[src/rtl/axil_adc_ctrl_if.sv]
// -----------------------------------------------------------------------------
// axil_adc_ctrl_if
// AXI4-Lite bundle between a processor-side master and the ADC controller.
//   aw*  : write address channel   (awaddr, awvalid / awready)
//   w*   : write data channel      (wdata, wstrb, wvalid / wready)
//   b*   : write response channel  (bresp, bvalid / bready)
//   ar*  : read address channel    (araddr, arvalid / arready)
//   r*   : read data channel       (rdata, rresp, rvalid / rready)
// -----------------------------------------------------------------------------
interface axil_adc_ctrl_if #(
    parameter int ADDR_W = 4
);
    logic [ADDR_W-1:0] awaddr;
    logic              awvalid;
    logic              awready;
    logic [31:0]       wdata;
    logic [3:0]        wstrb;
    logic              wvalid;
    logic              wready;
    logic [1:0]        bresp;
    logic              bvalid;
    logic              bready;
    logic [ADDR_W-1:0] araddr;
    logic              arvalid;
    logic              arready;
    logic [31:0]       rdata;
    logic [1:0]        rresp;
    logic              rvalid;
    logic              rready;

    modport master (
        output awaddr, awvalid, wdata, wstrb, wvalid, bready, araddr, arvalid, rready,
        input  awready, wready, bresp, bvalid, arready, rdata, rresp, rvalid
    );

    modport slave (
        input  awaddr, awvalid, wdata, wstrb, wvalid, bready, araddr, arvalid, rready,
        output awready, wready, bresp, bvalid, arready, rdata, rresp, rvalid
    );
endinterface

[src/rtl/axil_adc_ctrl.sv]
// -----------------------------------------------------------------------------
// axil_adc_ctrl
// AXI4-Lite slave controlling an external 8-bit parallel ADC. Divides aclk to
// produce adc_clk, runs single conversions on request and exposes the
// captured sample through four word registers:
//   0x00 CTL     [0] EN, [1] START (self-clearing, reads 0)
//   0x04 STAT    [0] BUSY, [1] DONE (sticky, write 1 to clear)
//   0x08 CLK_DIV [15:0] DIV (half period of adc_clk = DIV+1 aclk cycles)
//   0x0C DATA    [7:0] last captured sample
// Ports:
//   aclk     : system clock, rising edge
//   areset   : synchronous active-high reset
//   s_axi    : AXI4-Lite slave bundle (axil_adc_ctrl_if.slave)
//   adc_clk  : registered ADC sample clock
//   adc_data : ADC output, updated by the ADC after each adc_clk rise
// -----------------------------------------------------------------------------
module axil_adc_ctrl #(
    parameter int          ADDR_W  = 4,
    parameter int          LATENCY = 3,
    parameter logic [15:0] DIV_RST = 16'd4
) (
    input  logic           aclk,
    input  logic           areset,
    axil_adc_ctrl_if.slave s_axi,
    output logic           adc_clk,
    input  logic [7:0]     adc_data
);
    localparam int               CNT_W     = (LATENCY > 1) ? $clog2(LATENCY) : 1;
    localparam logic [CNT_W-1:0] FALL_LAST = CNT_W'(LATENCY - 1);

    localparam logic [1:0] RESP_OKAY   = 2'b00;
    localparam logic [1:0] RESP_SLVERR = 2'b10;

    localparam logic [1:0] REG_CTL  = 2'd0;
    localparam logic [1:0] REG_STAT = 2'd1;
    localparam logic [1:0] REG_DIV  = 2'd2;
    localparam logic [1:0] REG_DATA = 2'd3;

    typedef enum logic {
        S_IDLE,
        S_WAIT
    } state_t;

    // Bus-side state
    logic        awready_q, awready_d;
    logic        wready_q,  wready_d;
    logic        bvalid_q,  bvalid_d;
    logic [1:0]  bresp_q,   bresp_d;
    logic        arready_q, arready_d;
    logic        rvalid_q,  rvalid_d;
    logic [1:0]  rresp_q,   rresp_d;
    logic [31:0] rdata_q,   rdata_d;

    // Register file and datapath state
    logic             en_q,       en_d;
    logic [15:0]      div_q,      div_d;
    logic [15:0]      div_act_q,  div_act_d;   // divisor currently in use by the counter
    logic [15:0]      cnt_q,      cnt_d;
    logic             adc_clk_q,  adc_clk_d;
    logic [7:0]       data_q,     data_d;
    logic             done_q,     done_d;
    state_t           state_q,    state_d;
    logic [CNT_W-1:0] fall_cnt_q, fall_cnt_d;

    // Decode helpers
    logic        wr_mapped;
    logic        rd_mapped;
    logic [1:0]  wr_idx;
    logic [1:0]  rd_idx;
    logic        busy;
    logic        wrap;
    logic        fall;
    logic        start;
    logic        clr_done;
    logic [31:0] rd_word;

    // Anything above the four mapped words is an unmapped (SLVERR) offset.
    assign wr_mapped = (s_axi.awaddr >> 4) == '0;
    assign rd_mapped = (s_axi.araddr >> 4) == '0;
    assign wr_idx    = s_axi.awaddr[3:2];
    assign rd_idx    = s_axi.araddr[3:2];
    assign busy      = (state_q == S_WAIT);

    // The divider wraps when the count reaches the active divisor; a wrap
    // while adc_clk is high is the 1->0 toggle the conversion counts.
    assign wrap = en_q && (cnt_q == div_act_q);
    assign fall = wrap && adc_clk_q;

    always_comb begin
        // NOTE: every signal driven here gets a default first, so no path
        // leaves one unassigned and no latch is inferred.
        awready_d  = 1'b0;
        wready_d   = 1'b0;
        bvalid_d   = bvalid_q;
        bresp_d    = bresp_q;
        arready_d  = 1'b0;
        rvalid_d   = rvalid_q;
        rresp_d    = rresp_q;
        rdata_d    = rdata_q;
        en_d       = en_q;
        div_d      = div_q;
        div_act_d  = div_act_q;
        cnt_d      = cnt_q;
        adc_clk_d  = adc_clk_q;
        data_d     = data_q;
        done_d     = done_q;
        state_d    = state_q;
        fall_cnt_d = fall_cnt_q;
        start      = 1'b0;
        clr_done   = 1'b0;
        rd_word    = 32'h0;

        // ---------------- write path ----------------
        // Ready is raised only once both AW and W are presented, so the
        // register update happens on the single edge where both complete.
        if (s_axi.awvalid && s_axi.wvalid && !awready_q && !bvalid_q) begin
            awready_d = 1'b1;
            wready_d  = 1'b1;
        end

        if (awready_q) begin
            bvalid_d = 1'b1;
            bresp_d  = wr_mapped ? RESP_OKAY : RESP_SLVERR;
            if (wr_mapped) begin
                case (wr_idx)
                    REG_CTL: begin
                        if (s_axi.wstrb[0]) begin
                            en_d  = s_axi.wdata[0];
                            start = s_axi.wdata[1];
                        end
                    end
                    REG_STAT: begin
                        if (s_axi.wstrb[0]) clr_done = s_axi.wdata[1];
                    end
                    REG_DIV: begin
                        if (s_axi.wstrb[0]) div_d[7:0]  = s_axi.wdata[7:0];
                        if (s_axi.wstrb[1]) div_d[15:8] = s_axi.wdata[15:8];
                    end
                    default: ;
                endcase
            end
        end else if (bvalid_q && s_axi.bready) begin
            bvalid_d = 1'b0;
        end

        // ---------------- read path ----------------
        case (rd_idx)
            REG_CTL:  rd_word = {31'h0, en_q};
            REG_STAT: rd_word = {30'h0, done_q, busy};
            REG_DIV:  rd_word = {16'h0, div_q};
            default:  rd_word = {24'h0, data_q};
        endcase

        if (s_axi.arvalid && !arready_q && !rvalid_q) arready_d = 1'b1;

        if (arready_q) begin
            rvalid_d = 1'b1;
            rresp_d  = rd_mapped ? RESP_OKAY : RESP_SLVERR;
            rdata_d  = rd_mapped ? rd_word : 32'h0;
        end else if (rvalid_q && s_axi.rready) begin
            rvalid_d = 1'b0;
        end

        // ---------------- clock divider ----------------
        // A new divisor is only picked up on a wrap so the current half
        // period always completes with the old value.
        if (!en_q) begin
            cnt_d     = 16'h0;
            adc_clk_d = 1'b0;
            div_act_d = div_q;
        end else if (wrap) begin
            cnt_d     = 16'h0;
            adc_clk_d = !adc_clk_q;
            div_act_d = div_q;
        end else begin
            cnt_d = cnt_q + 16'h1;
        end

        // ---------------- conversion FSM ----------------
        if (clr_done) done_d = 1'b0;

        case (state_q)
            S_IDLE: begin
                // Uses the EN value being written so CTL=3 starts at once.
                if (start && en_d) begin
                    state_d    = S_WAIT;
                    fall_cnt_d = '0;
                    done_d     = 1'b0;
                end
            end
            S_WAIT: begin
                if (!en_q) begin
                    state_d = S_IDLE;
                end else if (fall) begin
                    if (fall_cnt_q == FALL_LAST) begin
                        data_d  = adc_data;
                        done_d  = 1'b1;   // overrides a same-cycle W1C
                        state_d = S_IDLE;
                    end else begin
                        fall_cnt_d = fall_cnt_q + 1'b1;
                    end
                end
            end
            default: state_d = S_IDLE;
        endcase
    end

    // NOTE: state updates use non-blocking assignments so every flop samples
    // the pre-edge values; reset is synchronous, sampled on the clock edge.
    always_ff @(posedge aclk) begin
        if (areset) begin
            awready_q  <= 1'b0;
            wready_q   <= 1'b0;
            bvalid_q   <= 1'b0;
            bresp_q    <= RESP_OKAY;
            arready_q  <= 1'b0;
            rvalid_q   <= 1'b0;
            rresp_q    <= RESP_OKAY;
            rdata_q    <= 32'h0;
            en_q       <= 1'b0;
            div_q      <= DIV_RST;
            div_act_q  <= DIV_RST;
            cnt_q      <= 16'h0;
            adc_clk_q  <= 1'b0;
            data_q     <= 8'h0;
            done_q     <= 1'b0;
            state_q    <= S_IDLE;
            fall_cnt_q <= '0;
        end else begin
            awready_q  <= awready_d;
            wready_q   <= wready_d;
            bvalid_q   <= bvalid_d;
            bresp_q    <= bresp_d;
            arready_q  <= arready_d;
            rvalid_q   <= rvalid_d;
            rresp_q    <= rresp_d;
            rdata_q    <= rdata_d;
            en_q       <= en_d;
            div_q      <= div_d;
            div_act_q  <= div_act_d;
            cnt_q      <= cnt_d;
            adc_clk_q  <= adc_clk_d;
            data_q     <= data_d;
            done_q     <= done_d;
            state_q    <= state_d;
            fall_cnt_q <= fall_cnt_d;
        end
    end

    assign s_axi.awready = awready_q;
    assign s_axi.wready  = wready_q;
    assign s_axi.bvalid  = bvalid_q;
    assign s_axi.bresp   = bresp_q;
    assign s_axi.arready = arready_q;
    assign s_axi.rvalid  = rvalid_q;
    assign s_axi.rresp   = rresp_q;
    assign s_axi.rdata   = rdata_q;
    assign adc_clk       = adc_clk_q;
endmodule

[src/flat_wrapper.sv]
// flat-port wrapper written by rule: the top's interface ports become plain ports
module axil_adc_ctrl_flat 
#(
    parameter int          ADDR_W  = 4,
    parameter int          LATENCY = 3,
    parameter logic [15:0] DIV_RST = 16'd4
)
  (aclk, areset, adc_clk, adc_data, s_axi_awaddr, s_axi_awvalid, s_axi_wdata, s_axi_wstrb, s_axi_wvalid, s_axi_bready, s_axi_araddr, s_axi_arvalid, s_axi_rready, s_axi_awready, s_axi_wready, s_axi_bresp, s_axi_bvalid, s_axi_arready, s_axi_rdata, s_axi_rresp, s_axi_rvalid);
  axil_adc_ctrl_if #(.ADDR_W(ADDR_W)) s_axi_i ();
  input  logic aclk;
  input  logic areset;
  output logic adc_clk;
  input  logic [7:0] adc_data;
  input wire logic [$bits(s_axi_i.awaddr)-1:0] s_axi_awaddr;
  input wire logic [$bits(s_axi_i.awvalid)-1:0] s_axi_awvalid;
  input wire logic [$bits(s_axi_i.wdata)-1:0] s_axi_wdata;
  input wire logic [$bits(s_axi_i.wstrb)-1:0] s_axi_wstrb;
  input wire logic [$bits(s_axi_i.wvalid)-1:0] s_axi_wvalid;
  input wire logic [$bits(s_axi_i.bready)-1:0] s_axi_bready;
  input wire logic [$bits(s_axi_i.araddr)-1:0] s_axi_araddr;
  input wire logic [$bits(s_axi_i.arvalid)-1:0] s_axi_arvalid;
  input wire logic [$bits(s_axi_i.rready)-1:0] s_axi_rready;
  output wire logic [$bits(s_axi_i.awready)-1:0] s_axi_awready;
  output wire logic [$bits(s_axi_i.wready)-1:0] s_axi_wready;
  output wire logic [$bits(s_axi_i.bresp)-1:0] s_axi_bresp;
  output wire logic [$bits(s_axi_i.bvalid)-1:0] s_axi_bvalid;
  output wire logic [$bits(s_axi_i.arready)-1:0] s_axi_arready;
  output wire logic [$bits(s_axi_i.rdata)-1:0] s_axi_rdata;
  output wire logic [$bits(s_axi_i.rresp)-1:0] s_axi_rresp;
  output wire logic [$bits(s_axi_i.rvalid)-1:0] s_axi_rvalid;
  assign s_axi_i.awaddr = s_axi_awaddr;
  assign s_axi_i.awvalid = s_axi_awvalid;
  assign s_axi_i.wdata = s_axi_wdata;
  assign s_axi_i.wstrb = s_axi_wstrb;
  assign s_axi_i.wvalid = s_axi_wvalid;
  assign s_axi_i.bready = s_axi_bready;
  assign s_axi_i.araddr = s_axi_araddr;
  assign s_axi_i.arvalid = s_axi_arvalid;
  assign s_axi_i.rready = s_axi_rready;
  assign s_axi_awready = s_axi_i.awready;
  assign s_axi_wready = s_axi_i.wready;
  assign s_axi_bresp = s_axi_i.bresp;
  assign s_axi_bvalid = s_axi_i.bvalid;
  assign s_axi_arready = s_axi_i.arready;
  assign s_axi_rdata = s_axi_i.rdata;
  assign s_axi_rresp = s_axi_i.rresp;
  assign s_axi_rvalid = s_axi_i.rvalid;
  axil_adc_ctrl #(.ADDR_W(ADDR_W), .LATENCY(LATENCY), .DIV_RST(DIV_RST)) u_core (.aclk(aclk), .areset(areset), .s_axi(s_axi_i), .adc_clk(adc_clk), .adc_data(adc_data));
endmodule
[config.mk]
export PLATFORM = ihp-sg13g2
export DESIGN_NAME = axil_adc_ctrl_flat
export DESIGN_NICKNAME = d
export VERILOG_FILES = /design/src/rtl/axil_adc_ctrl_if.sv /design/src/rtl/axil_adc_ctrl.sv /design/src/flat_wrapper.sv
export SDC_FILE = /design/constraint.sdc
export NUM_CORES = 1
export LEC_CHECK = 0
export BUFFER_PORTS_ARGS = -buffer_cell sg13g2_buf_2
export CORE_ASPECT_RATIO = 0.9
export CORE_UTILIZATION = 49
export DETAILED_ROUTE_END_ITERATION = 12
export PLACE_DENSITY = 0.73
export SETUP_SLACK_MARGIN = 0.3
export SLEW_MARGIN = 10
export SYNTH_ARGS = -nofsm -noshare
export SYNTH_HDL_FRONTEND = slang
export SYNTH_SLANG_ARGS = --single-unit
[constraint.sdc]
create_clock -name aclk -period 2.4 [get_ports aclk]
set_input_delay 0.72 -clock aclk [delete_from_list [all_inputs] [get_ports aclk]]
set_output_delay 0.72 -clock aclk [all_outputs]
set_load 0.005 [all_outputs]
; Word level (Yosys, flattened, before mapping)
; Cells that the tools add are included.
[op_classes]
n_addsub = 2
eq_ne = 11
mux = 33
bitwise_logic = 2
n_reduce_logical = 25
[ops]
columns = op, n
row1 = 16-bit one-hot mux with 3 select lines, 1
row2 = 16-bit two-way mux, 2
row3 = 1-bit two-way mux, 23
row4 = "16-bit by 1-bit adder with 16-bit output, second input constant", 1
row5 = 16-bit equality test, 1
row6 = 1-bit logical AND, 10
row7 = 2-bit two-way mux, 4
row8 = 4-bit AND reduction, 2
row9 = "2-bit equality test, second input constant", 3
row10 = "2-bit inequality test, second input constant", 3
row11 = 3-bit AND reduction, 2
row12 = 1-bit zero test, 5
row13 = "2-bit by 1-bit equality test with 1-bit output, second input constant", 2
row14 = 2-bit zero test, 2
row15 = "2-bit by 1-bit inequality test with 1-bit output, second input constant", 2
row16 = 1-bit one-hot mux with 2 select lines, 2
row17 = 2-bit one-hot mux with 2 select lines, 1
row18 = 2-bit nonzero test, 2
row19 = 3-bit OR reduction, 1
row20 = "2-bit by 1-bit adder with 2-bit output, second input constant", 1
row21 = 1-bit inverter, 2
row22 = 2-bit OR reduction, 1
[totals]
register_bits = 98
inputBits = 59
output_inout_bits = 42
wordCells = 88

; Logic depth before layout (Yosys ltp)
; Gate-level depths: netlist of the first run.
[logic_depth]
word_depth = 8
ltp_mapped = 9
ltp_nobuf = 5

; Least setup slack after synthesis of the first run
; No wires, ideal clock.
[synth_timing]
path_kind = input -> register
from = in areset
to = reg u_core.div_act_q[10]
setup_time_ns = 0.116
arrival_time_ns = 1.393
required_ns = 2.284
path_slack_ns = 0.891
path_stages = 6
path_buffers = 2
path_cell_list = buf_2 > inv_1 > buf_1 > nand3_1 > o21ai_1 > or3_1
[synth_rtl]
columns = item, line_no
row1 = start: declaration, flat_wrapper.sv:11  ; input logic areset;
row2 = end signal: assignment, axil_adc_ctrl.sv:240  ; div_act_q <= div_act_d;
row3 = end: declaration, axil_adc_ctrl.sv:57  ; logic [15:0] div_act_q, div_act_d;

; Worst setup path in the final report of the first run
[layout_timing]
from = reg u_core.cnt_q[11]
to = reg u_core.cnt_q[10]
[layout_between]
elab_chain_len = 3
[layout_rtl]
columns = item, line_no
row1 = start: declaration, axil_adc_ctrl.sv:58  ; logic [15:0] cnt_q, cnt_d;
row2 = start signal: assignment, axil_adc_ctrl.sv:241  ; cnt_q <= cnt_d;
row3 = 16-bit equality test, axil_adc_ctrl.sv:86  ; assign wrap = en_q && (cnt_q == div_act_q);
row4 = 1-bit logical AND, axil_adc_ctrl.sv:86
row5 = 3-bit OR reduction (no source line), --
; No other way between the ends.
; A chain may end at the register's enable or synchronous reset.

==> results of run 1 <==
==> per-stage QoR <==
| stage | worst slack (ns) | cell area [um^2] | cells | utilization, % |
|---|---|---|---|---|
| 2_1_floorplan | 0.891 | 8870 | 588 | - |
| 3_3_place_gp | 0.566 | 9140 | 628 | 57.6 |
| 3_5_place_dp | 0.536 | 9140 | 628 | 57.6 |
| 4_1_cts | 0.683 | 9610 | 659 | 60.6 |
| 5_1_grt | 0.456 | 9610 | 659 | 60.6 |
| 6_report | 0.681 | 9610 | 659 | 60.6 |
==> routing by layer <==
metal / up-vias / routed length (um) / GRT usage [%]
Metal1: 1945 / - / -
Metal2: 1538 / 7660 / 18.7
Metal3: 65 / 6370 / 12.3
Metal4: 0 / 279 / 0.103
Metal5: - / 0 / 0
==> cells in the mapped netlist, types with 5 or more instances <==
master / n
dfrbpq_1: 82
nor2_1: 51
nand3_1: 46
buf_1: 45
nand2_1: 30
o21ai_1: 30
xor2_1: 26
mux2_1: 23
a21oi_1: 22
nor2b_1: 19
and4_1: 15
inv_1: 14
or3_1: 14
and2_1: 11
nand4_1: 9
nor3_1: 7
nor4_1: 7
a22oi_1: 6
buf_8: 6
buf_2: 5
xnor2_1: 5
==> path summary, 6_finish.rpt <==
path	end	slack, ns	cells after the start
setup / recovery	u_core.cnt_q[10]	0.68	7
hold / removal	u_core.s_axi.awready	0.28	1
setup reg to reg	u_core.cnt_q[10]	0.68	7
hold reg to reg	u_core.s_axi.awready	0.28	1
==> worst reg2reg max path, stage by stage, from the launching register on <==
cell	delay (ns)
dfrbpq_1	0.21
xor2_1	0.11
nor3_1	0.21
nand3_1	0.26
o21ai_1	0.35
buf_1	0.19
buf_1	0.19
nor2_1	0.07
==> sequential cells by signal (all words and copies together) (netlist names) <==
name	count
u_core.s_axi.arready	1
u_core.div_act_q	16
u_core.s_axi.rvalid	1
u_core.busy	1
u_core.div_q	16
u_core.adc_clk	1
u_core.s_axi.bvalid	1
u_core.cnt_q	16
u_core.s_axi.awready	1
u_core.data_q	8
u_core.en_q	1
u_core.done_q	1
u_core.s_axi.rdata	16
u_core.fall_cnt_q	2
==> kinds of logic after synthesis <==
logic type,count (synthesis),share of synthesized area [%]
AND/OR/NAND/NOR,218,25.0
flip-flops,82,49.3
buffers and inverters,72,7.60
AO/OA/AOI/OAI,59,6.77
XOR/XNOR,31,5.53
multiplexers,24,5.59
other,2,0.178
==> power by group through the flow <==
stage	registers (uW)	clock network [uW]	logic [uW]
final	1860	893	99.4
after global routing	1860	965	112
after CTS	1860	911	95.4
after detailed placement	1880	0	95.2
after global placement	1880	0	93.1
after floorplan	1870	0	66.7
==> layout make-up <==
class	count	area share, %
Tie cell	102	7.70
Sequential cell	82	41.8
Inverter	14	0.793
Multi-Input combinational cell	332	36.3
Timing Repair Buffer	98	8.50
Clock inverter	14	0.793
Clock buffer	17	4.08
==> flow_metrics.env, run 1 <==
export IMPL_rr_startpoint="u_core.cnt_q[11]"
export IMPL_crit_family="simple AND/OR/NAND/NOR gates"
export IMPL_status="finished, violations left"
export IMPL_postCtsSetupRepairBufs=0
export IMPL_p_sw_uw=440
export IMPL_synth_top_cell_by_area="dfrbpq_1"
export IMPL_min_period_ns=1.72
export IMPL_syn_area_um2=8140
export IMPL_die_w_um=171
export IMPL_min_path_type="reg -> reg"
export IMPL_ys_seq_area_share_pct=49.3
export IMPL_ctsHoldBuffers=0
export IMPL_synth_seq_cells=82
export IMPL_coreArea_um2=15900
export IMPL_drt_pass1_iter_count=4
export IMPL_ir_drop_v=0.00657
export IMPL_root_buffer="buf_4"
export IMPL_nFillCells=845
export IMPL_clock_path_buffers=2
export IMPL_p_leak_uw=0.432
export IMPL_ys_flop_type="dfrbpq_1"
export IMPL_portBuffers=58
export IMPL_grt_first_pass_wirelength_um=23300
export IMPL_combPwrFrac_pct=3.5
export IMPL_slowest_stage="o21ai_1"
export IMPL_numCtsBuffers=17
export IMPL_timing_fmax_ghz=0.582
export IMPL_hold_ws_ns=0.278
export IMPL_syn_inst=488
export IMPL_core_rowCount=31
export IMPL_drc=0
export IMPL_violations="max-fanout violations"
export IMPL_areaGrowthSynthToFinish_pct=18.0
export IMPL_fin_crit_sh_pct=71.6
export IMPL_slew_viol_final=0
export IMPL_crit_fanout=8
export IMPL_drv_fanout=1
export IMPL_crit_start="u_core.cnt_q[11]"
export IMPL_synth_cell_types=31
export IMPL_drt_iter0_markers=232
export IMPL_via_per_inst=5.38
export IMPL_diodes=0
export IMPL_clkPwrFrac_pct=31.4
export IMPL_finalPower_uw=2850
export IMPL_rsz0062_at_grt="false"
export IMPL_start_util_pct=51.3
export IMPL_drive_gt1_share_pct=11.8
export IMPL_seq_power_share_pct=65.2
export IMPL_critPathRequiredTime_ns=2.62
export IMPL_cts_num_sinks=82
export IMPL_avgSynthCellArea_um2=16.7
export IMPL_path_clk_slew_ns=0.04
export IMPL_intPower_uw=2410
export IMPL_wl_per_cell_um=21.7
export IMPL_cts_tree="built"
export IMPL_dieArea_um2=26900
export IMPL_vias=3548
export IMPL_yosysWarningCount=1
export IMPL_ctsResizeCount=0
export IMPL_first_global_vias=3700
export IMPL_io_pins=101
export IMPL_insertion_delay_ns=0.34
export IMPL_htreeDepth=4
export IMPL_crit_type="reg -> reg"
export IMPL_cp_cell_sequence="xor2_1, nor3_1, nand3_1, o21ai_1, buf_1, buf_1, nor2_1"
export IMPL_nNetsFinal=706
export IMPL_end_kind="flip-flop"
export IMPL_wirelength_um=14300
export IMPL_startpoint_type="flip-flop"
export IMPL_antenna_found_initial=0
export IMPL_worstMarginPinSlew_ns=0.443
export IMPL_slew_headroom_pct=82.3
export IMPL_synth_area_top_cells="dfrbpq_1 (49%), mux2_1 (5.1%), nand3_1 (5.1%)"
export IMPL_critPathMaxStageDelay_ns=0.35
export IMPL_grt_max_degree=17
export IMPL_synth_top_area_share_pct=49.3
export IMPL_multi_input_area_um2=3490
export IMPL_hold_viol_final=0
export IMPL_layout_common_cells="dfrbpq_1 (82), tiehi (82), buf_2 (58), nor2_1 (51), nand3_1 (46)"
export IMPL_finalSetupViolations=0
export IMPL_dp_final_hpwl_um=11600
export IMPL_fp_dieH_um=157
export IMPL_seqCellArea_um2=4020
export IMPL_cp_common_cell="buf_1"
export IMPL_worstHoldStart="u_core.s_axi.bvalid"
export IMPL_gr_usage_all_layers_pct=7.61
export IMPL_p_sw_share_pct=15.4
export IMPL_final_setup_tns_ns=0
export IMPL_taps=0
export IMPL_crit_buf_inv=2
export IMPL_skew_ns=0.00620
export IMPL_p_per_area_nw_per_um2=297
export IMPL_gp_congestion=0.566
export IMPL_worstPathArrival_ns=1.93
export IMPL_maxCapViolations=0
export IMPL_antenna_left=0
export IMPL_overflow=0
No activity file was read; power rests on OpenSTA's default activity.
==> run 2: changes to the inputs <==
==> constraint.sdc (replaced) <==
create_clock -name aclk -period 1.7 [get_ports aclk]
set_input_delay 0.51 -clock aclk [delete_from_list [all_inputs] [get_ports aclk]]
set_output_delay 0.51 -clock aclk [all_outputs]
set_load 0.005 [all_outputs]
==> run 2 against run 1 <==
Compared with the run above: the run still ends with max-fanout violations unresolved; power is 41% higher; combinational power is 44% higher; non-clock buffer count is 10 higher; core utilization is 1.2 points higher; count of clock-buffer cells in the layout stayed put; register-to-register slack worse by 0.33 ns; maximum frequency is 28% higher; cell count is 1.5% higher; hold slack better by 0.013 ns; global-route usage is 0.24 points higher; critical path type unchanged; largest power group unchanged.
==> flow_metrics.env, run 2 (synthesis gave the netlist of run 1 again) <==
export IMPL_layout_common_cells="tiehi (82), dfrbpq_1 (76), buf_2 (72), nor2_1 (51), nand3_1 (46)"
export IMPL_crit_buf_inv=2
export IMPL_dieArea_um2=26900
export IMPL_overflow=0
export IMPL_core_rowCount=31
export IMPL_final_setup_tns_ns=0
export IMPL_path_clk_slew_ns=0.04
export IMPL_skew_ns=0.00522
export IMPL_critPathRequiredTime_ns=1.92
export IMPL_clock_path_buffers=2
export IMPL_violations="max-fanout violations"
export IMPL_crit_type="reg -> reg"
export IMPL_fin_crit_sh_pct=79.2
export IMPL_cts_num_sinks=82
export IMPL_drv_fanout=1
export IMPL_first_global_vias=3823
export IMPL_grt_first_pass_wirelength_um=23900
export IMPL_root_buffer="buf_4"
export IMPL_min_period_ns=1.35
export IMPL_coreArea_um2=15900
export IMPL_hold_viol_final=0
export IMPL_crit_family="simple AND/OR/NAND/NOR gates"
export IMPL_insertion_delay_ns=0.34
export IMPL_startpoint_type="flip-flop"
export IMPL_worstPathArrival_ns=1.57
export IMPL_status="finished, violations left"
export IMPL_diodes=0
export IMPL_taps=0
export IMPL_drt_iter0_markers=223
export IMPL_p_per_area_nw_per_um2=411
export IMPL_timing_fmax_ghz=0.743
export IMPL_gp_congestion=0.574
export IMPL_finalSetupViolations=0
export IMPL_portBuffers=58
export IMPL_crit_fanout=6
export IMPL_nNetsFinal=716
export IMPL_rsz0062_at_grt="true"
export IMPL_htreeDepth=4
export IMPL_drc=0
export IMPL_min_path_type="reg -> reg"
export IMPL_io_pins=101
export IMPL_gr_usage_all_layers_pct=7.85
export IMPL_pre_cts_slack_ns=0.106
export IMPL_end_kind="flip-flop"
export IMPL_grt_max_degree=17
export IMPL_antenna_left=0
export IMPL_drive_gt1_share_pct=16.3
export IMPL_slew_viol_final=0
export IMPL_p_leak_uw=0.429
export IMPL_die_w_um=171
export IMPL_cp_cell_sequence="xor2_1, nor2_1, and2_2, buf_1, and4_2, buf_8, mux2_1"
export IMPL_fp_dieH_um=157
export IMPL_wl_per_cell_um=22.5
export IMPL_wl_metal2_um=8010
export IMPL_slew_headroom_pct=84.4
export IMPL_numCtsBuffers=17
export IMPL_fin_cells=669
export IMPL_placed_cells=631
export IMPL_maxCapViolations=0
export IMPL_wirelength_um=15000
export IMPL_worstMarginPinSlew_ns=0.390
export IMPL_nFillCells=817
export IMPL_mostFrequentLayoutCell="tiehi"
export IMPL_areaGrowthSynthToFinish_pct=20.4
export IMPL_ir_drop_v=0.00424
export IMPL_wl_metal4_um=382
export IMPL_cts_tree="built"
export IMPL_antenna_found_initial=0
export IMPL_via_per_inst=5.52
export IMPL_vias=3690
export IMPL_drt_pass1_iter_count=4
export IMPL_critPathMaxStageDelay_ns=0.22
export IMPL_dr_wl_metal3_um=6650
export IMPL_dp_final_hpwl_um=11700
export IMPL_start_util_pct=51.3
export IMPL_slowest_stage="dfrbpq_1"
export IMPL_layout_setup_ws_ns=0.354
## run 2: changes by cell type in the layout (fill, tap and decap cells not counted), moves of 2 or more
cell      previous run  this run
nor4_1               7         5
nor4_2               2         4
buf_2               58        72
buf_4                1         3
buf_1               40        32
buf_8               16        18
dfrbpq_1            82        76
dfrbpq_2             0         6
## run 2: layout make-up
cell class | count | area (um^2) | share of cell area, %
multi-input combinational | 332 | 3530 | 36.0
sequential | 82 | 4030 | 41.1
timing repair buffer | 108 | 962 | 9.81
clock buffer | 17 | 392 | 4.00
clock inverter | 14 | 76.2 | 0.777
tie | 102 | 740 | 7.55
inverter | 14 | 76.2 | 0.777
## run 2: power by group
part / total (uW) / switching, uW / internal (uW)
Clock: 1260 / 526 / 735
Combinational: 143 / 89.1 / 53.8
Sequential: 2620 / 7.59 / 2610
Total: 4030 / 623 / 3400
## run 2: through the flow
step	power [uW]	utilization (%)	hold WS, ns	area, um^2
final	4030	61.8	0.290	9800
after global routing	4160	61.8	0.301	9800
after CTS	4040	61.2	0.295	9700
after detailed placement	2780	57.8	0.285	9170
after global placement	2780	57.8	0.260	9170
after floorplan	2740	-	0.260	8870
## run 2: routing by layer
| metal | GRT usage [%] | up-vias | share of wire (%) |
|---|---|---|---|
| Metal1 | - | 1967 | - |
| Metal2 | 19.6 | 1643 | 53 |
| Metal3 | 12.5 | 80 | 44 |
| Metal4 | 0.137 | 0 | 2.5 |
| Metal5 | 0 | - | 0 |
## run 2: path summary, 6_finish.rpt
kind	slack [ns]	startpoint	depth (start not counted)	endpoint
hold reg to reg	0.29	u_core.s_axi.rvalid	1	u_core.s_axi.arready
setup reg to reg	0.35	u_core.cnt_q[13]	7	u_core.data_q[3]
hold / removal	0.29	u_core.s_axi.rvalid	1	u_core.s_axi.arready
setup / recovery	0.35	u_core.cnt_q[13]	7	u_core.data_q[3]
## run 2: timing repair
item                       in CTS  in global routing
gates resized for setup         7                 20
setup buffers                   3                  4
pin swaps                       2                  8
setup endpoints to repair      38                 37
hold buffers                    0                  0
==> run 3: changes to the inputs <==
--- a/config.mk
+++ b/config.mk
@@ -9,7 +9,7 @@
 export CORE_ASPECT_RATIO = 0.9
 export CORE_UTILIZATION = 49
 export DETAILED_ROUTE_END_ITERATION = 12
-export PLACE_DENSITY = 0.73
+export PLACE_DENSITY = 0.76
 export SETUP_SLACK_MARGIN = 0.3
 export SLEW_MARGIN = 10
 export SYNTH_ARGS = -nofsm -noshare
==> constraint.sdc (replaced) <==
create_clock -name aclk -period 1.1 [get_ports aclk]
set_input_delay 0.33 -clock aclk [delete_from_list [all_inputs] [get_ports aclk]]
set_output_delay 0.33 -clock aclk [all_outputs]
set_load 0.005 [all_outputs]
==> run 3 against run 2 <==
Compared with the run above: the flow finishes with violations (max-fanout violations, negative setup slack); final area grew 15%; core utilization up 9.0 points; combinational power up 110%; setup slack worse by 0.51 ns; highest routed layer unchanged; sequential share of layout area is 5.1 points lower; hold slack got worse by 0.15 ns; die area unchanged; via count increased by 9.3%; routed wire length rose by 13%; count of clock-buffer cells in the layout unchanged.
==> flow_metrics.env, run 3 (synthesis gave the netlist of run 1 again) <==
export IMPL_violations="max-fanout violations, negative setup slack"
export IMPL_vias=4034
export IMPL_via_per_inst=5.34
export IMPL_areaGrowthSynthToFinish_pct=37.9
export IMPL_seqCellArea_um2=4050
export IMPL_diodes=0
export IMPL_finalSetupViolations=45
export IMPL_gr_usage_all_layers_pct=8.54
export IMPL_wl_metal2_um=9380
export IMPL_critPathMaxStageDelay_ns=0.22
export IMPL_dp_final_hpwl_um=12500
export IMPL_root_buffer="buf_4"
export IMPL_multi_input_area_um2=3690
export IMPL_slew_headroom_pct=92.2
export IMPL_end_kind="flip-flop"
export IMPL_clock_path_buffers=2
export IMPL_crit_family="simple AND/OR/NAND/NOR gates"
export IMPL_htreeDepth=4
export IMPL_wl_metal4_um=420
export IMPL_postLayoutCoreUtil_pct=70.8
export IMPL_insertion_delay_ns=0.34
export IMPL_drive_gt1_share_pct=25.7
export IMPL_layout_common_cells="buf_1 (84), tiehi (82), buf_2 (72), dfrbpq_1 (66), buf_8 (47)"
export IMPL_hold_viol_final=0
export IMPL_ctsHoldBuffers=0
export IMPL_portBuffers=58
export IMPL_io_pins=101
export IMPL_crit_type="reg -> reg"
export IMPL_status="finished, violations left"
export IMPL_overflow=0
export IMPL_drt_iter0_markers=235
export IMPL_worstPathArrival_ns=1.47
export IMPL_antenna_left=0
export IMPL_start_util_pct=51.3
export IMPL_nFillCells=709
export IMPL_first_global_vias=4173
export IMPL_min_path_type="in -> reg"
export IMPL_cts_tree="built"
export IMPL_maxCapViolations=0
export IMPL_startpoint_type="flip-flop"
export IMPL_grt_max_degree=17
export IMPL_pre_cts_slack_ns=-0.183
export IMPL_drc=0
export IMPL_fin_crit_sh_pct=114
export IMPL_crit_fanout=8
export IMPL_critPathRequiredTime_ns=1.32
export IMPL_die_w_um=171
export IMPL_cts_num_sinks=82
export IMPL_grt_first_pass_wirelength_um=26100
export IMPL_numCtsBuffers=17
export IMPL_mostFrequentLayoutCell="buf_1"
export IMPL_coreArea_um2=15900
export IMPL_p_leak_uw=0.374
export IMPL_nNetsFinal=803
export IMPL_taps=0
export IMPL_ir_drop_v=0.0110
export IMPL_min_period_ns=1.25
export IMPL_skew_ns=0.00463
export IMPL_dieArea_um2=26900
export IMPL_antenna_found_initial=0
export IMPL_drv_fanout=1
export IMPL_layout_setup_ws_ns=-0.151
export IMPL_finalPower_uw=6310
export IMPL_path_clk_slew_ns=0.04
export IMPL_drt_pass1_iter_count=5
export IMPL_slowest_stage="and3_2"
export IMPL_rsz0062_at_grt="true"
export IMPL_core_rowCount=31
export IMPL_wirelength_um=17000
export IMPL_wl_per_cell_um=22.5
export IMPL_gp_congestion=0.565
export IMPL_timing_fmax_ghz=0.799
export IMPL_worstMarginPinSlew_ns=0.195
export IMPL_cp_cell_sequence="xor2_1, nor4_2, and3_2, and4_1, buf_8, mux2_1"
export IMPL_p_per_area_nw_per_um2=562
export IMPL_dr_wl_metal3_um=7210
export IMPL_slew_viol_final=0
export IMPL_fp_dieH_um=157
export IMPL_crit_buf_inv=1
## run 3: cell count changes in the layout (fill, tap and decap cells not counted), moves of 8 or more
cell      previous run  this run
a21oi_1             22        14
a21oi_2              0         8
buf_1               32        84
buf_8               18        47
dfrbpq_1            76        66
dfrbpq_2             6        16
nand2_1             29        20
nand2_2              1        10
nor2_1              51        31
nor2_2               1        21
## run 3: cell type report
type                       count  area share (%)
sequential                    82            36.0
multi-input combinational    332            32.8
timing repair buffer         195            19.6
tie                          102            6.59
clock buffer                  17            3.49
inverter                      14           0.743
clock inverter                14           0.679
## run 3: path summary, 6_finish.rpt
check | start | endpoint | slack (ns) | cells past startpoint
setup / recovery | u_core.cnt_q[5] | u_core.data_q[5] | -0.15 | 6
hold / removal | s_axi_arvalid | u_core.s_axi.arready | 0.14 | 3
setup reg to reg | u_core.cnt_q[5] | u_core.data_q[5] | -0.15 | 6
hold reg to reg | u_core.s_axi.rdata[11] | u_core.s_axi.rdata[11] | 0.32 | 2
## run 3: per-layer routing
| layer | track usage, % | vias up | share of wire, % |
|---|---|---|---|
| Metal1 | - | 2147 | - |
| Metal2 | 21.8 | 1802 | 55 |
| Metal3 | 13.3 | 85 | 42 |
| Metal4 | 0 | 0 | 2.5 |
| Metal5 | 0 | - | 0 |
## run 3: timing repair
item	CTS	global route
gates resized for setup	37	51
cloned	0	0
hold endpoints to repair	0	0
endpoints found under the setup margin	86	98
setup buffers	20	14
pin swaps	51	29
## run 3: where the power goes
part | internal [uW] | switching (uW)
Combinational | 136 | 167
Clock | 1140 | 821
Sequential | 4040 | 8.25
## run 3: worst register-to-register path, stage by stage, from the launching register on
cell      delay [ns]
dfrbpq_2        0.19
xor2_1          0.11
nor4_2          0.18
and3_2          0.22
and4_1          0.18
buf_8           0.10
mux2_1          0.16
## run 3: through the flow
stage               std cells  TNS [ns]  hold slack (ns)  area [um^2]
floorplan                 588     -1.11            0.260         9150
global placement          691     -4.39            0.261         9990
detailed placement        691     -5.59            0.270         9990
CTS                       742     -4.77            0.129        10800
global route              756     -8.39            0.101        11200
finish                    756     -5.21            0.139        11200
